[config.mk]
export PLATFORM = ihp-sg13g2
export DESIGN_NAME = engine_clause_rx
export DESIGN_NICKNAME = d
export VERILOG_FILES = /design/src/rtl/sat_pkg.sv /design/src/rtl/clause_fifo.sv /design/src/rtl/engine_clause_rx.sv
export SDC_FILE = /design/constraint.sdc
export NUM_CORES = 1
export LEC_CHECK = 0
export ABC_AREA = 1
export BUFFER_PORTS_ARGS = -buffer_cell sg13g2_buf_2
export CAP_MARGIN = 20
export CORE_MARGIN = 20
export CORE_UTILIZATION = 60
export CTS_CLUSTER_SIZE = 6
export DETAILED_ROUTE_END_ITERATION = 7
export PLACE_DENSITY = 0.82
export SYNTH_ARGS = -nofsm -noshare
export SYNTH_HDL_FRONTEND = slang
export SYNTH_SLANG_ARGS = --single-unit
[constraint.sdc]
create_clock -name clock -period 2.1 [get_ports clock]
set_input_delay 0.21 -clock clock [delete_from_list [all_inputs] [get_ports clock]]
set_output_delay 0.21 -clock clock [all_outputs]
set_load 0.01 [all_outputs]
[src/rtl/sat_pkg.sv]
// Shared SAT-engine types: literal/clause widths and the packed clause type.
// Used by the distribution unit and by each per-engine receive block.
package sat_pkg;

  localparam int unsigned LIT_IDX_MAX     = 1024;
  localparam int unsigned CLA_LENGTH      = 3;
  localparam int unsigned VARIABLE_LENGTH = $clog2(LIT_IDX_MAX) + 1;
  localparam int unsigned NUM_ENGINE      = 4;
  localparam int unsigned CLAUSE_W        = CLA_LENGTH * VARIABLE_LENGTH;

  typedef logic signed [VARIABLE_LENGTH-1:0] lit_t;
  // Literal 0 sits in the LSBs.
  typedef lit_t [CLA_LENGTH-1:0] clause_t;

endpackage

[src/rtl/clause_fifo.sv]
// Clause storage FIFO with explicit occupancy count and synchronous flush.
// A push is accepted at full occupancy when a pop happens in the same cycle.
module clause_fifo
  import sat_pkg::*;
#(
  parameter int unsigned DEPTH = 8,
  localparam int unsigned PTR_W = $clog2(DEPTH),
  localparam int unsigned CNT_W = PTR_W + 1
) (
  input  logic             i_clk,
  input  logic             i_rst,
  input  logic             i_flush,
  input  logic             i_push,
  input  clause_t          i_data,
  input  logic             i_pop,
  output clause_t          o_data,
  output logic [CNT_W-1:0] o_count,
  output logic             o_empty,
  output logic             o_push_done,
  output logic             o_pop_done
);

  clause_t          r_mem [DEPTH];
  logic [PTR_W-1:0] r_head;
  logic [PTR_W-1:0] r_tail;
  logic [CNT_W-1:0] r_count;

  logic w_empty;
  logic w_pop;
  logic w_push;

  assign w_empty = (r_count == '0);
  assign w_pop   = i_pop & ~w_empty & ~i_flush;
  assign w_push  = i_push & ~i_flush & ((r_count != CNT_W'(DEPTH)) | w_pop);

  always_ff @(posedge i_clk) begin
    if (i_rst || i_flush) begin
      r_head  <= '0;
      r_tail  <= '0;
      r_count <= '0;
    end else begin
      if (w_pop) r_head <= r_head + PTR_W'(1);
      if (w_push) r_tail <= r_tail + PTR_W'(1);
      r_count <= r_count + CNT_W'(w_push) - CNT_W'(w_pop);
    end
  end

  // Storage is not reset; only occupancy decides what is valid.
  always_ff @(posedge i_clk) begin
    if (!i_rst && w_push) r_mem[r_tail] <= i_data;
  end

  assign o_data      = r_mem[r_head];
  assign o_count     = r_count;
  assign o_empty     = w_empty;
  assign o_push_done = w_push & ~i_rst;
  assign o_pop_done  = w_pop & ~i_rst;

endmodule

[src/rtl/engine_clause_rx.sv]
// Per-engine clause receiver: buffers granted clauses, raises full one slot early,
// and tracks dropped grants (sticky overflow) and clauses handed to the engine.
module engine_clause_rx
  import sat_pkg::*;
#(
  parameter int unsigned DEPTH = 8,
  localparam int unsigned CNT_W = $clog2(DEPTH) + 1
) (
  input  logic                clock,
  input  logic                reset,
  input  logic                grant_in,
  input  logic [CLAUSE_W-1:0] clause_in,
  output logic                full_out,
  input  logic                flush_in,
  output logic [CLAUSE_W-1:0] clause_out,
  output logic                valid_out,
  input  logic                ready_in,
  output logic                empty_out,
  output logic [CNT_W-1:0]    count_out,
  output logic                overflow_out,
  output logic [15:0]         popped_cnt_out
);

  clause_t          w_head;
  logic [CNT_W-1:0] w_count;
  logic             w_empty;
  logic             w_push_done;
  logic             w_pop_done;
  logic             r_overflow;
  logic [15:0]      r_popped;

  clause_fifo #(
    .DEPTH(DEPTH)
  ) u_fifo (
    .i_clk       (clock),
    .i_rst       (reset),
    .i_flush     (flush_in),
    .i_push      (grant_in),
    .i_data      (clause_in),
    .i_pop       (ready_in),
    .o_data      (w_head),
    .o_count     (w_count),
    .o_empty     (w_empty),
    .o_push_done (w_push_done),
    .o_pop_done  (w_pop_done)
  );

  always_ff @(posedge clock) begin
    if (reset || flush_in) begin
      r_overflow <= 1'b0;
    end else if (grant_in && !w_push_done) begin
      r_overflow <= 1'b1;
    end
  end

  always_ff @(posedge clock) begin
    if (reset) begin
      r_popped <= '0;
    end else if (w_pop_done && (r_popped != 16'hFFFF)) begin
      r_popped <= r_popped + 16'd1;
    end
  end

  // Reserve one slot for a grant already in flight when full rises.
  assign full_out       = (w_count >= CNT_W'(DEPTH - 1));
  assign clause_out     = w_head;
  assign valid_out      = ~w_empty;
  assign empty_out      = w_empty;
  assign count_out      = w_count;
  assign overflow_out   = r_overflow;
  assign popped_cnt_out = r_popped;

endmodule

### Word-level counts from Yosys, hierarchy flattened

Memory sizes are Yosys's and may differ from the RTL's. A register that Yosys moved wholly into a read port is not among the register bits.
Cells that the tools add are included.

* memories: 1
* memory bits (writable): 264
* word-level logic and storage cells: 35
* register bits: 27
* input port bits: 38
* output and inout port bits: 57

Memory list
* u_fifo.r_mem: words 8, width 33, rd ports 1, clocked after memory_dff 1, wr ports 1, RTL line clause_fifo.sv:23 `clause_t r_mem [DEPTH];`

* equal/unequal tests: 2
* $add $sub $neg: 5
* bitwise logic cells: 10
* magnitude comparators: 1
* reduce and logical (&&, ||, !) cells: 7
* muxes and demuxes: 4

Operators by type and width (count)
* $add 16x1->16 const B: 1
* $ne 16x16->1 const B: 1
* $add 3x1->3 const B: 2
* $and 1x1->1: 6
* $mux 3: 2
* $add 4x1->4: 1
* $ge 4x3->1 const B: 1
* $logic_not 4->1: 1
* $ne 4x4->1 const B: 1
* $sub 4x1->4: 1
* $logic_and 1x1->1: 3
* $not 1->1: 3
* $logic_not 1->1: 2
* $mux 1: 2
* $logic_or 1x1->1: 1
* $or 1x1->1: 1

### Depth between registers and ports, before layout

Gate-level depths: netlist of the first run.

* depth after elaboration: 9
* gate-level depth with buffers: 14

### Hierarchy

From an unflattened synthesis of the first run, not the netlist that was laid out.

* cells, all modules: 1590
* area, all modules: 25893.3 um^2

Modules (own cells, without submodules)
* clause_fifo: sequential area each 13569.9 um^2, cells an instance 1465, times used 1, area each 24151.5 um^2
* engine_clause_rx: sequential area each 832.8 um^2, cells an instance 125, times used 1, area each 1741.8 um^2

### Least setup slack after synthesis of the first run

Ideal clock, no wire load.

* path kind: register to register
* start: register r_popped[1], in the netlist popped_cnt_out[1]
* end: register r_popped[10], in the netlist popped_cnt_out[10]
* path slack: 424 ps
* arrival: 1549 ps
* stages on the path, launching flop included: 12
* path buffers: 1
* data required time: 1973 ps
* path through: dfrbpq_1 -> nand2_2 -> nor3_2 -> nand4_1 -> nor3_2 -> nand4_1 -> nor3_2 -> nand3_1 -> buf_4 -> nand2_2 -> nand2_1 -> a21oi_1

* longest elaborated chain between the ends: 2
* elaborated cells on any way between the ends: 3

Ends and longest elaborated chain
* start: declaration: RTL line engine_clause_rx.sv:30 `logic [15:0] r_popped;`
* start signal: assignment: RTL line engine_clause_rx.sv:60 `r_popped <= r_popped + 16'd1;`
* branches (longest 2 deep; another with $add 16x1->16)

Parallel ways; which one is timed is not known.
A chain may end at the register's enable or synchronous reset.

==> results of run 1 <==
-- layer usage --
metal / GRT usage [%] / vias to the layer above / wire length, um
Metal5: 0 / - / 0
Metal4: 0.0220 / 0 / 1470
Metal3: 15.7 / 282 / 19600
Metal2: 27.1 / 5342 / 26200
Metal1: - / 6212 / -
-- cell type report --
type	instances	share of cell area [%]
Clock buffer	65	8.73
Tie cell	294	6.77
Inverter	129	2.28
Timing Repair Buffer	274	7.41
Multi-Input combinational cell	1043	29.1
Sequential cell	294	45.7
-- power by group --
part,switching (mW),internal [mW]
logic,0.500,0.348
clock network,1.79,4.15
registers,0.123,7.97
total,2.41,12.5
-- stage by stage --
step	total power, mW	utilization, %	cells
after global routing	15.3	76.9	2099
after CTS	14.9	76.9	2097
after detailed placement	8.97	70.2	2032
final	14.9	76.9	2099
after global placement	8.93	70.2	2032
after floorplan	8.65	-	1873
-- logic make-up (layout without fill, tap and decap cells) --
logic type,after synthesis,in the layout,synth area share (%)
simple gates,444,444,13.4
mux,33,33,2.38
flops,294,294,57.3
buf+inv,242,468,6.23
compound gates,552,552,19.9
other cells,1,294,0.0289
xor+xnor,14,14,0.808
-- tightest hold or removal path, cell delays in order --
cell and delay [ns]:
buf_2 0.06, nand2_1 0.04, o21ai_1 0.04
-- registers in the layout, indices dropped and copies added (netlist names), named ones only --
name            cells
u_fifo.r_mem      264
popped_cnt_out     16
u_fifo.o_count      4
u_fifo.r_head       3
u_fifo.r_tail       3
overflow_out        1
-- placed cells by master, fill, tap and decap left out, drive strengths merged, types with 9 or more instances in the layout --
cell / synthesis / final
buf: 113 / 339
nor2: 104 / 104
xnor2: 14 / 14
nand3: 21 / 21
tiehi: 1 / 294
dfrbpq: 294 / 294
nor3: 9 / 9
nand2: 302 / 302
a21oi: 79 / 79
inv: 129 / 129
o21ai: 472 / 472
mux2: 33 / 33
-- timing repair --
item,CTS,global route
setup buffers,0,2
hold endpoints to repair,0,0
resized for setup,0,3
endpoints found under the setup margin,0,23
-- path summary, 6_finish.rpt --
check	slack, ns	start	end
worst max register to register	0.16	popped_cnt_out[1]	popped_cnt_out[1]
worst max-delay path	0.12	register	clause_out[9]
worst min register to register	0.29	u_fifo.r_mem[6][18]	u_fifo.r_mem[6][18]
worst min-delay path	0.06	clause_in[22]	u_fifo.r_mem[3][22]
==> flow_summary.toml, run 1 <==
[status]
status = "complete, no violations"

[sta]
fin_crit_sh_pct = 94.1
setup_viol = 0
skew_ns = 0.00933
max_freq_mhz = 506
hold_ws_ns = 0.0559
max_slew_margin_pct = 86.1
tightest_slew_ns = 0.348
finalSetupTns_ns = 0
min_period_ns = 1.98
drv_fanout = 0
hold_viol_final = 0
setup_slack_ns = 0.123
slew_violations = 0

[clocking]
root_buffer = "buf_8"
cts_inserted_buffers = 58
htreeDepth = 3
cts_hold_buf = 0
clkSinkCount = 294
clock_latency_ns = 0.33
clk_pin_slew_worst_paths_ns = 0.02
clockBufferDepth = 3
cts_tree = "done"

[drt]
routed_wl_mm = 47.3
wl_per_cell_um = 22.5
ant_nets = 0
dr.pass1.iters = 4
routed-via-count = 11800
via_per_inst = 5.64
drt_iter0_drc = 635
remaining_drc_errors = 0

[synthesis]
synth_commonest_cells = "o21ai_1, nand2_1, dfrbpq_1"
seq_area_frac_synth_pct = 57.3
syn_area_sq_um = 25200
synth_flop_cell = "dfrbpq_1"
synth_top_area_cell = "dfrbpq_1"
ys_top_cells_by_area = "dfrbpq_1, o21ai_1, nand2_1"
yosys_warnings = 1
synth_top_area_share_pct = 57.3
avgSynthCellArea_sq_um = 15.9
syn_inst = 1580
ys_seq_elements = 294
synthDistinctLibCells = 24
yosysMostFrequentCell = "o21ai_1"

[hold_path]
hold_depth = 3
hold_class = "input pin to register"

[setup_path]
crit_cells = 8
worstSetupEndpointType = "primary output"
cp_max_fo = 8
critPathArrivalTime_ns = 1.77
reg2reg_depth = 13
start_kind = "register"
slowest_delay_ns = 0.30
path_buf_inv = 4
crit_required_ns = 1.89
crit_type = "register to primary output"
cp_cell_sequence = "inv_2 -> buf_1 -> buf_1 -> a21oi_1 -> o21ai_1 -> o21ai_1 -> mux2_1 -> buf_2"
crit_slowest_cell = "dfrbpq_1"
crit_family = "buffers and inverters"

[layout]
drive_above_1_share_pct = 10.2
final_cell_area_sq_um = 31500
syn_to_final_growth_pct = 25.3
antenna_cells = 0
regArea_sq_um = 14400
fill_cells = 1659
finalNetCount = 2132
multi_input_area_sq_um = 9180

[grt]
grt_max_degree = 9
grt_overflow = 0
grt_util_all_layers_pct = 10.4
antenna_found_initial = 0
grt_pass1_vias = 11800
grt_pass1_wl_mm = 75.0

[floorplanning]
die_area_sq_um = 59900
die_h_um = 245
row_count = 53
tap_cells = 0
coreArea_sq_um = 41000
die_w_um = 245
pin_count = 95
initial_core_util_pct = 61.4

[power]
max-vdd-ir-drop_mv = 9.69
p_leak_nw = 820
p_per_area_nw_per_um2 = 472

[placed_design]
portBuffers = 94
pre_cts_slack_ns = 0.160
gp_congestion = 0.508
place_area_sq_um = 28700
dpl.hpwl_mm = 35.0

[job]
drv_cap = 0
(Power assumes the default switching activity.)
==> run 2, diff against run 1 <==
- PLACE_DENSITY: 0.82 -> 0.86
==> flow_summary.toml, run 2 (synthesis results as in run 1) <==
[sta]
skew_ns = 0.00989
drv_fanout = 0
hold_viol_final = 0
max_slew_margin_pct = 84.2
setup_slack_ns = 0.0800
setup_viol = 0
max_freq_mhz = 495
fin_crit_sh_pct = 96.2
hold_ws_ns = 0.0533
min_period_ns = 2.02
slew_violations = 0
tightest_slew_ns = 0.397

[grt]
antenna_found_initial = 0
grt_pass1_vias = 11700
grt_overflow = 0
grt_pass1_wl_mm = 76.9
grt_max_degree = 9
grt_util_all_layers_pct = 10.7

[power]
switching_share_pct = 16.5
power_frac_seq_pct = 54.2
clkPwrFrac_pct = 40.0
max-vdd-ir-drop_mv = 24.4
p_per_area_nw_per_um2 = 473
p_leak_nw = 821
switching_power_mw = 2.47
p_int_mw = 12.5
power_frac_comb_pct = 5.8

[layout]
largest_reg_flops = 264
final_cell_mix = "o21ai_1, nand2_1, tiehi"
finalNetCount = 2137
multi_input_area_sq_um = 9180
fill_cells = 1631
drive_above_1_share_pct = 10.1
antenna_cells = 0
syn_to_final_growth_pct = 25.6
layout_commonest_cell = "o21ai_1"
finalNonFillerCells = 2104
final_cell_area_sq_um = 31600
fin_util_pct = 77.1
largest-register = "u_fifo.r_mem"
regArea_sq_um = 14400

[job]
drv_cap = 0

[clocking]
clk_pin_slew_worst_paths_ns = 0.02
clkSinkCount = 294
clock_latency_ns = 0.33
cts_tree = "done"
cts_hold_buf = 0
root_buffer = "buf_8"
cts_inserted_buffers = 58
htreeDepth = 3
clockBufferDepth = 3

[placed_design]
pre_cts_slack_ns = 0.125
portBuffers = 94
gp_congestion = 0.504
dp.cells = 2036
dpl.hpwl_mm = 35.0
place_area_sq_um = 28800

[setup_path]
r2r-end = "popped_cnt_out[4]"
cp_common_cell = "nor3_2"
crit_family = "simple AND/OR/NAND/NOR gates"
critPathArrivalTime_ns = 2.22
start_kind = "register"
crit_slowest_cell = "dfrbpq_1"
crit_type = "register to register"
crit_required_ns = 2.30
worstSetupEndpointType = "register"
slowest_delay_ns = 0.24
cp_cell_sequence = "nand2_2 -> nor3_2 -> nand4_1 -> buf_2 -> nor3_2 -> nand4_1 -> nor3_2 -> nand3_1 -> buf_1 -> buf_1 -> nand3_1 -> nand2_1 -> nor2_1"
reg2reg_slack_ns = 0.08
reg2reg_from = "popped_cnt_out[1]"
path_buf_inv = 3
reg2reg_depth = 13
cp_max_fo = 8

[floorplanning]
initial_core_util_pct = 61.4
row_count = 53
die_w_um = 245
pin_count = 95
coreArea_sq_um = 41000
die_h_um = 245
die_area_sq_um = 59900
tap_cells = 0

[drt]
wl_metal2_mm = 27.2
dr.pass1.iters = 5
ant_nets = 0
routed_wl_mm = 49.0
remaining_drc_errors = 0
via_per_inst = 5.76
routed-via-count = 12100
wl_per_cell_um = 23.3
drt_iter0_drc = 759
dr_wl_metal3_mm = 19.4
wl_metal4_mm = 2.44

[hold_path]
worstHoldStart = "clause_in[21]"
hold_class = "input pin to register"
whs_endpoint = "u_fifo.r_mem[3][21]"
hold_depth = 3

[status]
status = "complete, no violations"
-- run 2: cell types whose count changed in the layout (fill, tap and decap cells not counted) --
cell / previous run / this run
buf_1: 143 / 150
buf_2: 119 / 117
buf_4: 7 / 4
buf_8: 14 / 17
dfrbpq_1: 294 / 293
dfrbpq_2: 0 / 1
inv_1: 126 / 127
inv_2: 2 / 1
nand2_1: 300 / 299
nand2_2: 2 / 3
-- run 2: final cells by class --
| class | count | area share (%) |
|---|---|---|
| flip-flops and latches | 294 | 45.6 |
| multi-input cells | 1043 | 29.1 |
| clock buffers | 65 | 8.71 |
| repair buffers | 279 | 7.59 |
| tie cells | 294 | 6.76 |
| inverters | 129 | 2.27 |
-- run 2: stage by stage --
step           TNS (ns)  total power, mW
2_1_floorplan         0             8.65
3_3_place_gp          0             8.94
3_5_place_dp          0             8.98
4_1_cts               0             14.9
5_1_grt          -0.334             15.3
6_report              0             14.9
-- run 2: what timing repair did --
item	in CTS	in global routing
setup buffers	0	3
resized for setup	0	7
endpoints found under the setup margin	0	34
-- run 2: worst register-to-register path: stages (launching register included) --
cell and delay, ns:
dfrbpq_1 0.24, nand2_2 0.11, nor3_2 0.16, nand4_1 0.17, buf_2 0.13, nor3_2 0.09
nand4_1 0.19, nor3_2 0.17, nand3_1 0.14, buf_1 0.15, buf_1 0.17, nand3_1 0.07
nand2_1 0.06, nor2_1 0.06
-- run 2: power by group through the flow --
stage	clock [mW]	sequential, mW	combinational (mW)
6_report	5.99	8.09	0.868
5_1_grt	6.20	8.11	0.980
4_1_cts	5.99	8.09	0.860
3_5_place_dp	0	8.14	0.838
3_3_place_gp	0	8.13	0.808
2_1_floorplan	0	8.11	0.547
-- run 2: metal layers --
layer / track usage [%] / up-vias / share of wire, %
Metal2: 28.6 / 5479 / 55
Metal4: 0.272 / 4 / 5.0
Metal3: 15.4 / 415 / 40
Metal1: - / 6231 / -
Metal5: 0 / - / 0.035
-- run 2: how the worst max path moves through the flow --
stage                     slack [ns]                 end               from  cells past startpoint
after global routing           -0.08   popped_cnt_out[4]  popped_cnt_out[1]                     13
after global placement          0.27   popped_cnt_out[4]  popped_cnt_out[1]                     12
after CTS                       0.02      clause_out[18]           register                      8
after floorplan                 0.42  popped_cnt_out[10]  popped_cnt_out[1]                     11
after detailed placement        0.12   popped_cnt_out[1]  popped_cnt_out[1]                     12
final                           0.08   popped_cnt_out[4]  popped_cnt_out[1]                     13
==> run 3, diff against run 2 <==
--- a/config.mk
+++ b/config.mk
@@ -9,4 +9,5 @@
 export BUFFER_PORTS_ARGS = -buffer_cell sg13g2_buf_2
 export CAP_MARGIN = 20
+export CORE_ASPECT_RATIO = 1.5
 export CORE_MARGIN = 20
 export CORE_UTILIZATION = 60
==> constraint.sdc (replaced) <==
create_clock -name clock -period 2.3 [get_ports clock]
set_input_delay 0.345 -clock clock [delete_from_list [all_inputs] [get_ports clock]]
set_output_delay 0.345 -clock clock [all_outputs]
set_load 0.01 [all_outputs]
==> flow_summary.toml, run 3 (synthesis results as in run 1) <==
[grt]
grt_pass1_vias = 11700
antenna_found_initial = 0
grt_max_degree = 9
grt_util_all_layers_pct = 10.9
grt_overflow = 0
grt_pass1_wl_mm = 77.6

[floorplanning]
row_count = 65
initial_core_util_pct = 61.5
coreArea_sq_um = 40900
die_h_um = 291
die_w_um = 207
pin_count = 95
tap_cells = 0
die_area_sq_um = 60200

[hold_path]
hold_class = "input pin to register"

[layout]
largest_reg_flops = 264
largest-register = "u_fifo.r_mem"
finalNonFillerCells = 2100
final_cell_mix = "o21ai_1, nand2_1, dfrbpq_1, tiehi, buf_1"
antenna_cells = 0
drive_above_1_share_pct = 10.1
layout_commonest_cell = "o21ai_1"
syn_to_final_growth_pct = 25.2
finalNetCount = 2133

[placed_design]
gp_congestion = 0.510
portBuffers = 94
dpl.hpwl_mm = 36.4
pre_cts_slack_ns = 0.163
dp.cells = 2033

[sta]
drv_fanout = 0
setup_viol = 0
hold_viol_final = 0
max_slew_margin_pct = 84.6
grt_setup_unrepaired = "false"
skew_ns = 0.00890
min_period_ns = 2.10
tightest_slew_ns = 0.386
max_freq_mhz = 477
setup_slack_ns = 0.201
finalSetupTns_ns = 0
slew_violations = 0
fin_crit_sh_pct = 91.2

[power]
p_leak_nw = 821
report.power.total_mw = 13.6
p_per_area_nw_per_um2 = 432
max-vdd-ir-drop_mv = 5.62

[setup_path]
start_kind = "register"
crit_type = "register to primary output"
cp_cell_sequence = "inv_2 -> buf_1 -> buf_2 -> buf_1 -> a21oi_1 -> o21ai_1 -> o21ai_1 -> mux2_1 -> buf_2"
crit_slowest_cell = "dfrbpq_1"
crit_required_ns = 1.96
worstSetupEndpointType = "primary output"
reg2reg_slack_ns = 0.21
cp_max_fo = 8
critPathArrivalTime_ns = 1.75
slowest_delay_ns = 0.28

[clocking]
cts_tree = "done"
clk_pin_slew_worst_paths_ns = 0.02
clockBufferDepth = 3
root_buffer = "buf_8"
clock_latency_ns = 0.33
htreeDepth = 3
clkSinkCount = 294
cts_inserted_buffers = 58
cts_hold_buf = 0

[drt]
wl_metal2_mm = 29.0
dr.pass1.iters = 5
routed_wl_mm = 49.9
routed-via-count = 12200
wl_metal4_mm = 3.02
dr_wl_metal3_mm = 17.8
via_per_inst = 5.81
wl_per_cell_um = 23.8
ant_nets = 0
drt_iter0_drc = 788
remaining_drc_errors = 0

[status]
status = "complete, no violations"

[job]
drv_cap = 0
run 3: path summary, 6_finish.rpt:
path / startpoint / to / cells past startpoint
setup / recovery: register / clause_out[16] / 9
hold / removal: clause_in[28] / u_fifo.r_mem[3][28] / 3
setup reg to reg: popped_cnt_out[1] / popped_cnt_out[5] / 13
hold reg to reg: overflow_out / overflow_out / 2
run 3: area by class of cell:
type / count / area, sq um
Tie cell: 294 / 2130
Fill cell: 1632 / 9430
Inverter: 129 / 719
Multi-Input combinational cell: 1043 / 9180
Clock buffer: 65 / 2750
Sequential cell: 294 / 14400
Timing Repair Buffer: 275 / 2310
run 3: layer usage:
layer | GRT usage [%] | up-vias | part of all wire [%]
Metal5 | 0 | - | 0.052
Metal4 | 0.371 | 5 | 6.1
Metal3 | 13.8 | 477 | 36
Metal2 | 31.2 | 5499 | 58
Metal1 | - | 6228 | -
run 3: critical path: cells and delay by family, from the launching register on:
family | cells | cell delay (ns)
AO/OA/AOI/OAI | 3 | 0.23
buffers and inverters | 5 | 0.79
flip-flops | 1 | 0.28
multiplexers | 1 | 0.13
run 3: what timing repair did:
action / in CTS / in global routing
endpoints found under the setup margin: 0 / 11
resized for setup: 0 / 1
setup buffers: 0 / 2
run 3: power breakdown:
| part | switching [mW] | internal (mW) |
|---|---|---|
| clock network | 1.64 | 3.79 |
| logic | 0.479 | 0.317 |
| registers | 0.112 | 7.28 |
| total | 2.23 | 11.4 |
run 3: per-stage QoR:
step / util (%) / instance area, sq um / hold WS, ns
final: 77.0 / 31500 / 0.185
after CTS: 76.9 / 31500 / 0.158
after detailed placement: 70.2 / 28700 / 0.279
after global placement: 70.2 / 28700 / 0.271
after floorplan: - / 27300 / 0.256
after global routing: 77.0 / 31500 / 0.150
